File: config.mk
export PLATFORM = ihp-sg13g2
export DESIGN_NAME = ram_program_loader
export DESIGN_NICKNAME = d
export VERILOG_FILES = /design/src/rtl/ram_program_loader.sv
export SDC_FILE = /design/constraint.sdc
export NUM_CORES = 1
export LEC_CHECK = 0
export BUFFER_PORTS_ARGS = -buffer_cell sg13g2_buf_1
export CORE_MARGIN = 20
export CORE_UTILIZATION = 26
export CTS_CLUSTER_DIAMETER = 40
export DETAILED_ROUTE_END_ITERATION = 8
export GPL_ROUTABILITY_DRIVEN = 0
export PLACE_DENSITY = 0.39
export SLEW_MARGIN = 10
export SYNTH_ARGS = -nofsm -noshare
export SYNTH_HDL_FRONTEND = slang
export SYNTH_SLANG_ARGS = --single-unit
export TNS_END_PERCENT = 30
File: constraint.sdc
create_clock -name clk -period 1.6 [get_ports clk]
set_input_delay 0.08 -clock clk [delete_from_list [all_inputs] [get_ports clk]]
set_output_delay 0.08 -clock clk [all_outputs]
set_load 0.1 [all_outputs]
File: src/rtl/ram_program_loader.sv
// ram_program_loader
//
// Streams a framed, checksummed program image into the CPU's RAM and keeps
// the CPU in reset until the whole frame has been received and validated.
//
// Frame: SYNC_BYTE, LEN, LEN data bytes, CHK.
//   LEN = 0 means a full RAM (DEPTH bytes); LEN > DEPTH aborts the frame.
//   The frame is good when (sum of data bytes + CHK) mod 2**DATA_WIDTH == 0.
//
// Ports:
//   clk         system clock, all logic on its rising edge
//   reset       synchronous, active-low reset
//   in_data     stream byte
//   in_valid    in_data is valid
//   in_ready    loader accepts a byte this cycle (low only while in reset)
//   ram_we      registered RAM write strobe, one cycle per data byte
//   ram_addr    registered RAM write address
//   ram_wdata   registered RAM write data
//   cpu_hold    high = CPU held in reset
//   load_done   sticky, last frame validated
//   load_error  sticky, last frame failed
module ram_program_loader #(
   parameter int          DATA_WIDTH    = 8,
   parameter int          ADDR_WIDTH    = 4,
   parameter logic [7:0]  SYNC_BYTE     = 8'hA5,
   parameter bit          HOLD_AT_RESET = 1'b1
) (
   input  logic                  clk,
   input  logic                  reset,
   input  logic [DATA_WIDTH-1:0] in_data,
   input  logic                  in_valid,
   output logic                  in_ready,
   output logic                  ram_we,
   output logic [ADDR_WIDTH-1:0] ram_addr,
   output logic [DATA_WIDTH-1:0] ram_wdata,
   output logic                  cpu_hold,
   output logic                  load_done,
   output logic                  load_error
);

   localparam int DEPTH = 2 ** ADDR_WIDTH;
   // One extra bit so a full-depth count is representable and the index
   // reaches DEPTH without wrapping back onto address 0.
   localparam int IW    = ADDR_WIDTH + 1;

   typedef enum logic [2:0] {
      S_IDLE,
      S_LEN,
      S_DATA,
      S_CHK,
      S_DONE,
      S_ERR
   } state_t;

   state_t                state_reg, state_next;
   logic                  ready_reg;
   logic                  we_reg, we_next;
   logic [ADDR_WIDTH-1:0] addr_reg, addr_next;
   logic [DATA_WIDTH-1:0] wdata_reg, wdata_next;
   logic                  hold_reg, hold_next;
   logic                  done_reg, done_next;
   logic                  error_reg, error_next;
   logic [IW-1:0]         idx_reg, idx_next;
   logic [IW-1:0]         count_reg, count_next;
   logic [DATA_WIDTH-1:0] acc_reg, acc_next;

   logic                  xfer;
   logic [DATA_WIDTH-1:0] chk_sum;
   logic [IW-1:0]         idx_inc;

   assign in_ready   = ready_reg;
   assign ram_we     = we_reg;
   assign ram_addr   = addr_reg;
   assign ram_wdata  = wdata_reg;
   assign cpu_hold   = hold_reg;
   assign load_done  = done_reg;
   assign load_error = error_reg;

   assign xfer    = in_valid && ready_reg;
   assign chk_sum = acc_reg + in_data;
   assign idx_inc = idx_reg + IW'(1);

   always_ff @(posedge clk) begin
      if (!reset) begin
         state_reg <= S_IDLE;
         ready_reg <= 1'b0;
         we_reg    <= 1'b0;
         addr_reg  <= '0;
         wdata_reg <= '0;
         hold_reg  <= HOLD_AT_RESET;
         done_reg  <= 1'b0;
         error_reg <= 1'b0;
         idx_reg   <= '0;
         count_reg <= '0;
         acc_reg   <= '0;
      end else begin
         state_reg <= state_next;
         ready_reg <= 1'b1;
         we_reg    <= we_next;
         addr_reg  <= addr_next;
         wdata_reg <= wdata_next;
         hold_reg  <= hold_next;
         done_reg  <= done_next;
         error_reg <= error_next;
         idx_reg   <= idx_next;
         count_reg <= count_next;
         acc_reg   <= acc_next;
      end
   end

   always_comb begin
      state_next = state_reg;
      we_next    = 1'b0;          // strobe only in the cycle after a data byte
      addr_next  = addr_reg;
      wdata_next = wdata_reg;
      hold_next  = hold_reg;
      done_next  = done_reg;
      error_next = error_reg;
      idx_next   = idx_reg;
      count_next = count_reg;
      acc_next   = acc_reg;

      case (state_reg)
         S_IDLE, S_DONE, S_ERR: begin
            // Only a header byte starts a frame; anything else is dropped.
            if (xfer && in_data == DATA_WIDTH'(SYNC_BYTE)) begin
               state_next = S_LEN;
               done_next  = 1'b0;
               error_next = 1'b0;
               hold_next  = 1'b1;
               idx_next   = '0;
               acc_next   = '0;
            end
         end

         S_LEN: begin
            if (xfer) begin
               if (in_data == '0) begin
                  count_next = IW'(DEPTH);
                  state_next = S_DATA;
               end else if (in_data > DATA_WIDTH'(DEPTH)) begin
                  // Oversized image: fail the frame before touching RAM.
                  state_next = S_ERR;
                  error_next = 1'b1;
               end else begin
                  count_next = IW'(in_data);
                  state_next = S_DATA;
               end
            end
         end

         S_DATA: begin
            if (xfer) begin
               we_next    = 1'b1;
               addr_next  = idx_reg[ADDR_WIDTH-1:0];
               wdata_next = in_data;
               acc_next   = chk_sum;
               idx_next   = idx_inc;
               if (idx_inc == count_reg) begin
                  state_next = S_CHK;
               end
            end
         end

         S_CHK: begin
            if (xfer) begin
               if (chk_sum == '0) begin
                  state_next = S_DONE;
                  done_next  = 1'b1;
                  hold_next  = 1'b0;
               end else begin
                  // Partial image stays in RAM; the CPU remains held.
                  state_next = S_ERR;
                  error_next = 1'b1;
               end
            end
         end

         default: begin
            state_next = S_IDLE;
         end
      endcase
   end

endmodule

# Yosys cells after proc, flatten, opt, wreduce, memory -nomap -nowiden
# Cells that the tools add are included.
# Widths: inputs -> output; s select.
[word_totals]
reg_bits = 38
latch_bits = 0
ram_bits = 0
romBits = 0
input_bits = 11
elab_cells = 80
memories = 0
[op_classes]
addsub = 2
multipliers = 0
div = 0
magnitude_cmp = 1
n_eq_ne = 17
shift = 0
muxes = 33
bitwise_logic = 0
reduce_logical = 16
[op_table]
columns = ["operator", "n"]
rows = [
  ["$mux 3", 7],
  ["$mux 5", 4],
  ["$ne 2x2->1 const B", 10],
  ["$logic_not 8->1", 2],
  ["$mux 8", 2],
  ["$pmux 8 s2", 1],
  ["$mux 1", 14],
  ["$pmux 3 s4", 1],
  ["$pmux 5 s2", 1],
  ["$add 8x8->8", 1],
  ["$eq 8x8->1 const B", 1],
  ["$gt 8x5->1 const B", 1],
  ["$reduce_and 7->1", 1],
  ["$eq 3x2->1 const B", 2],
  ["$eq 3x3->1 const B", 2],
  ["$reduce_and 3->1", 2],
  ["$add 5x1->5 const B", 1],
  ["$eq 5x5->1", 1],
  ["$reduce_and 5->1", 1],
  ["$pmux 1 s2", 2],
  ["$reduce_and 2->1", 2],
  ["$reduce_and 4->1", 1],
  ["$reduce_bool 2->1", 2],
  ["$eq 3x1->1 const B", 1],
  ["other kinds (5)", 6],
]

# Depth between registers and ports, before layout
# Gate-level depths: netlist of run 1.
[depth]
word_depth = 5
ltp_mapped = 9
depth_no_buf = 7

# Worst setup path before layout of run 1
# OpenSTA, ideal clock, no wires.
[synth_path]
path_kind = "register to register"
start = "reg ready_reg, in the netlist in_ready"
end = "reg idx_reg[1]"
arrival_time_ns = 1.349
t_required_ns = 1.474
slack_ns = 0.125
stages_incl_launch_ff = 7
path_buffers = 2
path_cell_list = "dfrbpq_1 nand2_1 nor3_1 buf_1 buf_1 nand2_1 a21oi_1"
[synth_between]
elab_chain_cells = 4
[synth_lines]
columns = ["item", "line_no", "source"]
rows = [
  ["start, declared", "56", "logic ready_reg;"],
  ["start signal, assigned", "86", "ready_reg <= 1'b0;"],
  ["start signal, assigned", "98", "ready_reg <= 1'b1;"],
  ["$logic_and 1x1->1 *", "79", "assign xfer = in_valid && ready_reg;"],
  ["$logic_and 1x1->1", "126", "if (xfer && in_data == DATA_WIDTH'(SYNC_BYTE)) begin"],
  ["$ne 2x2->1 (no line)", "-", ""],
  ["$reduce_and 3->1 (no line) *", "-", ""],
  ["end signal, assigned", "105", "idx_reg <= idx_next;"],
  ["end, declared", "63", "logic [IW-1:0] idx_reg, idx_next;"],
]
# Mark *: on every way between the ends. The rest lies on a longest branch, timed or not.
# A chain may end at the register's enable or synchronous reset.

# Worst setup path in the final report of run 1
[layout_path]
start = "reg acc_reg[0]"
end = "reg done_reg, in the netlist load_done"
[layout_between]
elab_chain_cells = 4
[layout_lines]
columns = ["item", "line_no", "source"]
rows = [
  ["start, declared", "65", "logic [DATA_WIDTH-1:0] acc_reg, acc_next;"],
  ["start signal, assigned", "107", "acc_reg <= acc_next;"],
  ["$add 8x8->8", "80", "assign chk_sum = acc_reg + in_data;"],
  ["$logic_not 8->1", "167", "if (chk_sum == '0) begin"],
  ["$ne 2x2->1 (no line)", "-", ""],
  ["$reduce_and 4->1 (no line)", "-", ""],
  ["end signal, assigned", "103", "done_reg <= done_next;"],
  ["end, declared", "61", "logic done_reg, done_next;"],
]
# Every way passes these cells.

==> flow_metrics.tcl, run 1 <==
set metrics [dict create \
    run_status "completed" \
    vias 2253 \
    drc 0 \
    p_total_w 0.00183 \
    cts_sinks 38 \
    hpwl_um 7560 \
    drt-pass1-iter-count 4 \
    rsz0062_at_grt "true" \
    ff2ff_path_depth 9 \
    synth.distinct_cells 36 \
    cts_tree "built" \
    clock_latency_ns 0.23 \
    grt_start_max_net_pins 9 \
    synthesis.area_um2 4510 \
    cts-root-to-sink-buffers 2 \
    core-area_um2 16900 \
    final_common_cell "buf_1" \
    ant_nets 0 \
    overflow 0 \
    worstPathMaxFanout 4 \
    critPathLaunchType "flip-flop" \
    crit_path_top_delay_cell "dfrbpq_1" \
    avgSynthCellArea_um2 14.5 \
    syn2layout_area_growth_pct 14.0 \
    holdCritPathClass "in -> reg" \
    fin_nets 410 \
    fin_setup_tns_ns 0 \
    layout_common_cells "buf_1, nand2_1, dfrbpq_1, tiehi, a21oi_1" \
    regToRegSetupSlack_ns 0.14 \
    cp.arrival_ns 1.57 \
    ctsResizeCount 0 \
    routed_via_density 5.65 \
    power_density_nw_per_um2 355 \
    cts_inserted_buffers 9 \
    tap_cells 0 \
    wl_metal2_um 4750 \
    rows 34 \
    wire_per_inst_um 24.2 \
    die_x_um 172 \
    worst_pin_slew_ns 0.432 \
    route.metal4.wl_um 57 \
    vdd_ir_drop_max_mv 5.32 \
    io_pins 28 \
    finalCriticalPeriod_ns 1.46 \
    die_h_um 172 \
    die_area_um2 29500 \
    setup.worst_path.start "acc_reg[0]" \
    yosys_warnings 1 \
    crit_end "load_done" \
    critical_path_class "reg -> reg" \
    required_ns 1.72 \
    antenna_found_initial 0 \
    num-fill-cells 1170 \
    grt_pass1_vias 2480 \
    netlist_instances 311 \
    leakagePower_nw 743 \
    cts_root_buffer "buf_4" \
    slew_violations 0 \
    worst_r2r_endpoint "load_done" \
    maxCapViolCount 0 \
    multi_input_area_um2 2370 \
    r2r-start "acc_reg[0]" \
    clk_pin_slew_worst_paths_ns 0.05 \
    drt_iter0_drc 86 \
    grt_pass1_wl_um 15700 \
    slowest_delay_ns 0.19 \
    initial_core_util_pct 26.7 \
    max_freq_ghz 0.687 \
    seq_area_frac_synth_pct 41.3 \
    critPathCaptureType "flip-flop" \
    drv_fanout 0 \
    diodes 0 \
    clock_skew_ns 0.00450 \
    finalWirelength_um 9650 \
    h-tree-depth 3 \
    finalHoldViolations 0 \
    gr-usage-all-layers_pct 4.79 \
    regArea_um2 1860 \
    period_share_pct 90.9 \
    synth_seq_cells 38 \
    crit_chain "a21o_1, a221oi_1, buf_1, nor2_1, xor2_1, xor2_1, nor4_2, buf_2, a21o_1" \
    io_buffers 27 \
    setup_viol 0 \
    synth-main-ff-cell "dfrbpq_1" \
    post_route_cells_drive_above_1_share_pct 5.01 \
    relSlewSlack_pct 82.8 \
    dr_wl_metal3_um 4840 \
]
[cell usage after synthesis (all sizes together) (3+ instances only)]
| cell type | count | area, um2 |
|---|---|---|
| nand2 | 42 | 305 |
| or3 | 5 | 63.5 |
| nor4 | 4 | 54.4 |
| inv | 9 | 50.8 |
| buf | 18 | 210 |
| a21oi | 38 | 350 |
| nor2 | 33 | 240 |
| or2 | 4 | 38.1 |
| a21o | 7 | 88.9 |
| nor2b | 11 | 99.8 |
| nand3 | 6 | 54.4 |
| and2 | 9 | 81.6 |
| xnor2 | 7 | 102 |
| and4 | 3 | 45.4 |
| a221oi | 6 | 87.1 |
| nand2b | 7 | 63.5 |
| dfrbpq | 38 | 1860 |
| nand3b | 4 | 50.8 |
| a22oi | 9 | 97.6 |
| o21ai | 22 | 200 |
| nor3 | 8 | 79.8 |
| and3 | 5 | 63.5 |
| xor2 | 8 | 116 |
[cells by family after synthesis]
kind of cell    after synthesis  share of synthesized area (%)
flops                        38                           41.3
buf+inv                      28                           6.11
compound gates               82                           18.2
xor+xnor                     15                           4.83
other cells                   1                          0.161
mux                           2                          0.804
simple gates                145                           28.6
[how the worst min path moves through the flow]
stage | start | to | slack, ns | depth (start not counted)
floorplan | reset | in_ready | 0.11 | 0
detailed placement | reset | in_ready | 0.21 | 1
CTS | in_data[4] | ram_wdata[4] | 0.06 | 3
global placement | reset | in_ready | 0.21 | 1
global route | in_data[4] | ram_wdata[4] | 0.07 | 3
finish | in_data[4] | ram_wdata[4] | 0.06 | 3
[layout make-up]
type	count	share of cell area, %
sequential	38	36.2
tie	38	5.36
clock inverter	2	0.212
timing repair buffer	59	8.68
multi-input combinational	244	46.0
inverter	9	0.988
clock buffer	9	2.54
[timing repair]
action,CTS,global route
setup buffers,0,1
setup endpoints to repair,0,5
endpoints found under the hold margin,1,0
hold buffers,1,0
[per-layer routing]
layer	vias up	GRT usage, %	share of wire, %
Metal5	-	0	0
Metal4	0	0	0.59
Metal3	9	8.52	50
Metal2	1005	10.9	49
Metal1	1239	-	-
[report_power, final]
part           switching (W)   total, W  internal (W)
Clock               0.000245   0.000456      0.000210
Combinational      0.0000647  0.0000916     0.0000269
Sequential       0.000000460    0.00128       0.00128
Total               0.000310    0.00183       0.00151
[per-stage QoR]
stage	setup WS, ns	hold WS, ns	utilization (%)	cells	area (um2)
floorplan	0.125	0.112	-	348	4780
global placement	0.0408	0.207	29.4	386	4980
detailed placement	0.0399	0.209	29.4	386	4980
CTS	0.0342	0.0567	30.4	398	5130
global route	-0.00184	0.0685	30.4	399	5140
finish	0.145	0.0627	30.4	399	5140
[worst max-delay path, delay by kind of cell, from the launching register on]
family / cells / cell delay (ns)
AND/OR/NAND/NOR: 2 / 0.18
buffers and inverters: 2 / 0.26
AO/OA/AOI/OAI: 3 / 0.45
flip-flops: 1 / 0.19
XOR/XNOR: 2 / 0.26
No activity file was read; power rests on OpenSTA's default activity.
==> run 2, diff against run 1 <==
==> constraint.sdc (replaced) <==
create_clock -name clk -period 1.6 [get_ports clk]
set_input_delay 0.24 -clock clk [delete_from_list [all_inputs] [get_ports clk]]
set_output_delay 0.24 -clock clk [all_outputs]
set_load 0.1 [all_outputs]
==> run 2 against run 1 <==
  * Clock power down 2%
  * Non-clock buffer count grew 15
  * Core utilization increased by 0.67 points
  * Die area is the same
  * Sequential share of layout area fell by 0.71 points
  * Critical path type unchanged
  * Largest cell class unchanged
  * Highest routed layer unchanged
==> flow_metrics.tcl, run 2 (synthesized netlist as in run 1, its figures left out) <==
set metrics [dict create \
    run_status "completed" \
    cpLargestDelayFamily "compound AO/OA/AOI/OAI gates" \
    crit_buf_inv 0 \
    cts_tree "built" \
    die_x_um 172 \
    fin_nets 425 \
    relSlewSlack_pct 82.7 \
    fin_setup_tns_ns 0 \
    ff2ff_path_depth 7 \
    routed_via_density 5.63 \
    core-area_um2 16900 \
    rsz0062_at_grt "true" \
    p_total_w 0.00182 \
    critPathCaptureType "flip-flop" \
    drc 0 \
    pwr-share-clk_pct 24.6 \
    h-tree-depth 3 \
    rows 34 \
    power_density_nw_per_um2 346 \
    critical_path_class "reg -> reg" \
    finalHoldViolations 0 \
    worstPathMaxFanout 4 \
    cp.depth 7 \
    gr-usage-all-layers_pct 4.89 \
    maxCapViolCount 0 \
    slew_violations 0 \
    cts_inserted_buffers 9 \
    cts-root-to-sink-buffers 2 \
    post_route_cells_drive_above_1_share_pct 5.80 \
    vias 2330 \
    die_h_um 172 \
    p_comb_share_pct 5.2 \
    final_cells 414 \
    leakagePower_nw 738 \
    layout_common_cells "buf_1, nand2_1, tiehi" \
    route.metal4.wl_um 93 \
    final_common_cell "buf_1" \
    max_freq_ghz 0.651 \
    grt_pass1_wl_um 16100 \
    clock_latency_ns 0.23 \
    drv_fanout 0 \
    p_sw_share_pct 16.7 \
    io_buffers 27 \
    initial_core_util_pct 26.7 \
    p_int_w 0.00152 \
    grt_start_max_net_pins 9 \
    required_ns 1.71 \
    tap_cells 0 \
    clock_skew_ns 0.00637 \
    critPathLaunchType "flip-flop" \
    finalWirelength_um 9830 \
    clk_pin_slew_worst_paths_ns 0.05 \
    place_inst 401 \
    drt_iter0_drc 77 \
    drt-pass1-iter-count 4 \
    die_area_um2 29500 \
    finalCriticalPeriod_ns 1.54 \
    antenna_found_initial 0 \
    hpwl_um 7810 \
    cts_sinks 38 \
    cp.arrival_ns 1.65 \
    wl_metal2_um 4990 \
    diodes 0 \
    setup_viol 0 \
    holdCritPathClass "in -> reg" \
    crit_chain "a21o_2, a221oi_1, o21ai_1, a221oi_1, a22oi_1, nor4_2, a21o_1" \
    hold_buffers 0 \
    worst_pin_slew_ns 0.433 \
    grt_pass1_vias 2543 \
    vdd_ir_drop_max_mv 2.68 \
    syn2layout_area_growth_pct 16.5 \
    p_seq_share_pct 70.2 \
    cts_root_buffer "buf_4" \
    dr_wl_metal3_um 4760 \
    crit_path_top_delay_cell "nor4_2" \
    ant_nets 0 \
    holdWs_ns 0.125 \
    min_delay_path_depth 1 \
    overflow 0 \
    power_switching_w 0.000304 \
    wire_per_inst_um 23.8 \
    period_share_pct 96.1 \
    io_pins 28 \
    slowest_delay_ns 0.24 \
    cpMostUsedCell "a221oi_1" \
]
[run 2: changes by cell type in the layout (fill, tap and decap cells not counted), sizes merged]
cell / delta
dlygate4sd3: -1
buf: +16
[run 2: per-layer routing]
metal   GRT usage, %  share of wire, %  up-vias
Metal1             -                 -     1270
Metal2          11.6                51     1040
Metal3          8.34                48       20
Metal4             0              0.95        0
Metal5             0                 0        -
[run 2: power by group through the flow]
| stage | Clock, W | Combinational [W] | Sequential [W] |
|---|---|---|---|
| 2_1_floorplan | 0 | 0.0000630 | 0.00130 |
| 3_3_place_gp | 0 | 0.0000943 | 0.00129 |
| 3_5_place_dp | 0 | 0.0000942 | 0.00129 |
| 4_1_cts | 0.000476 | 0.0000947 | 0.00128 |
| 5_1_grt | 0.000509 | 0.000108 | 0.00128 |
| 6_report | 0.000448 | 0.0000942 | 0.00128 |
[run 2: what timing repair did]
item                                    in CTS  in global routing
endpoints found under the setup margin       0                  5
hold endpoints to repair                     0                  0
gates resized for setup                      0                  3
setup buffers                                0                  2
[run 2: final cells by class]
cell class	instances	area (um2)
Sequential cell	38	1870
Clock inverter	2	10.9
Multi-Input combinational cell	244	2370
Timing Repair Buffer	74	553
Inverter	9	50.8
Tie cell	38	276
Fill cell	1158	11600
Clock buffer	9	131
[run 2: per-stage QoR]
step                worst slack [ns]  cell area [um2]  util [%]
floorplan                      0.125             4780         -
global placement            -0.00612             5090      30.1
detailed placement           -0.0613             5090      30.1
CTS                           0.0384             5240      31.0
global route                 -0.0829             5260      31.1
finish                        0.0631             5260      31.1
[run 2: path summary, 6_finish.rpt]
check                                  from           to  slack (ns)
worst max-delay path             acc_reg[0]    load_done        0.06
worst min register to register  ram_addr[0]  ram_addr[0]        0.30
worst max register to register   acc_reg[0]    load_done        0.06
worst min-delay path                  reset     in_ready        0.12
[run 2: worst register-to-register path, stage by stage (launching register included)]
cell and delay [ns]:
dfrbpq_2 0.20, a21o_2 0.15, a221oi_1 0.19, o21ai_1 0.13, a221oi_1 0.22, a22oi_1 0.13, nor4_2 0.24, a21o_1 0.16
==> run 3, diff against run 2 <==
clock period = 1.49 ns   (was 1.6 ns; I/O delays follow)
==> run 3 against run 2 <==
  * Clock skew about the same
  * Wire length decreased by 0.11%
  * Highest routed layer unchanged
  * Combinational power increased by 13%
  * Worst setup slack improved by 0.0032 ns
  * Sequential cell count unchanged
  * Clock power increased by 5.6%
  * Via count increased by 1.2%
  * Largest cell class unchanged
  * Register-to-register slack about the same
  * Clock-buffer cell count unchanged
  * Power increased by 7.2%
==> flow_metrics.tcl, run 3 (synthesized netlist as in run 1, its figures left out) <==
set metrics [dict create \
    drc 0 \
    relSlewSlack_pct 82.8 \
    io_pins 28 \
    io_buffers 27 \
    drt-pass1-iter-count 4 \
    die_x_um 172 \
    grt_pass1_vias 2569 \
    die_area_um2 29500 \
    critPathCaptureType "flip-flop" \
    fin_setup_tns_ns 0 \
    maxCapViolCount 0 \
    ant_nets 0 \
    clock_latency_ns 0.23 \
    final_area_um2 5440 \
    cts_inserted_buffers 9 \
    power_density_nw_per_um2 359 \
    hpwl_um 7910 \
    core-area_um2 16900 \
    run_status "completed" \
    vdd_ir_drop_max_mv 2.85 \
    cts_root_buffer "buf_4" \
    post_route_cells_drive_above_1_share_pct 6.45 \
    gr-usage-all-layers_pct 4.86 \
    fin_nets 445 \
    layout_common_cells "buf_1, nand2_1, tiehi" \
    h-tree-depth 3 \
    initial_core_util_pct 26.7 \
    setup_viol 0 \
    routed_via_density 5.43 \
    rsz0062_at_grt "true" \
    overflow 0 \
    grt_start_max_net_pins 9 \
    drv_fanout 0 \
    cp.arrival_ns 1.54 \
    dpl_cell_area_um2 5290 \
    cts_setup_buffers 0 \
    drt_iter0_drc 131 \
    worstPathMaxFanout 4 \
    final_common_cell "buf_1" \
    syn2layout_area_growth_pct 20.6 \
    antenna_found_initial 0 \
    vias 2357 \
    cts-root-to-sink-buffers 2 \
    worst_pin_slew_ns 0.431 \
    finalWirelength_um 9820 \
    required_ns 1.60 \
    critical_path_class "reg -> reg" \
    hold_buffers 0 \
    finalHoldViolations 0 \
    die_h_um 172 \
    clock_skew_ns 0.00605 \
    holdWs_ns 0.123 \
    max_freq_ghz 0.702 \
    cts_sinks 38 \
    wire_per_inst_um 22.6 \
    leakagePower_nw 722 \
    cts_tree "built" \
    ff2ff_path_depth 8 \
    rows 34 \
    p_total_w 0.00195 \
    grt_pass1_wl_um 16000 \
    diodes 0 \
    min_delay_path_depth 1 \
    critPathLaunchType "flip-flop" \
    tap_cells 0 \
    clk_pin_slew_worst_paths_ns 0.05 \
    finalCriticalPeriod_ns 1.42 \
    holdCritPathClass "in -> reg" \
    period_share_pct 95.6 \
    slew_violations 0 \
]
==> run 3: path summary, 6_finish.rpt <==
kind | startpoint | endpoint | slack [ns]
worst min-delay path | reset | in_ready | 0.12
worst max register to register | acc_reg[0] | load_done | 0.07
worst max-delay path | acc_reg[0] | load_done | 0.07
worst min register to register | ram_addr[0] | ram_addr[0] | 0.30
==> run 3: metal layers <==
| metal | part of all wire [%] | global-route usage, % | wire length (um) |
|---|---|---|---|
| Metal4 | 1.1 | 0 | 108 |
| Metal3 | 49 | 8.48 | 4770 |
| Metal5 | 0 | 0 | 0 |
| Metal2 | 50 | 11.2 | 4940 |
==> run 3: repair_timing <==
action	in CTS	in global routing
resized for setup	0	4
gates cloned	0	0
pin swaps	4	9
endpoints found under the setup margin	1	6
==> run 3: critical path, cell delays in order (launching register included) <==
cell and delay, ns:
dfrbpq_2 0.21, a21o_1 0.13, a221oi_1 0.17, o21ai_1 0.12
a221oi_1 0.21, a22oi_1 0.13, nor4_2 0.14, buf_8 0.12
a21o_1 0.09
==> run 3: cell type report <==
type	instances	area [um2]
clock buffers	9	131
flip-flops and latches	38	1870
inverters	9	50.8
fillers	1175	11500
tie cells	38	276
repair buffers	94	729
clock inverters	2	10.9
multi-input cells	244	2380
==> run 3: where the power goes <==
part | internal [W] | switching [W]
Combinational | 0.0000337 | 0.0000723
Sequential | 0.00137 | 0.000000576
Clock | 0.000226 | 0.000247
Total | 0.00163 | 0.000320
==> run 3: metrics by stage <==
stage	worst slack, ns	utilization (%)	cells
after global placement	-0.0716	31.3	423
after CTS	0.000325	32.1	434
after global routing	-0.0355	32.2	434
final	0.0663	32.2	434
after detailed placement	-0.0957	31.3	423
after floorplan	0.0148	-	348
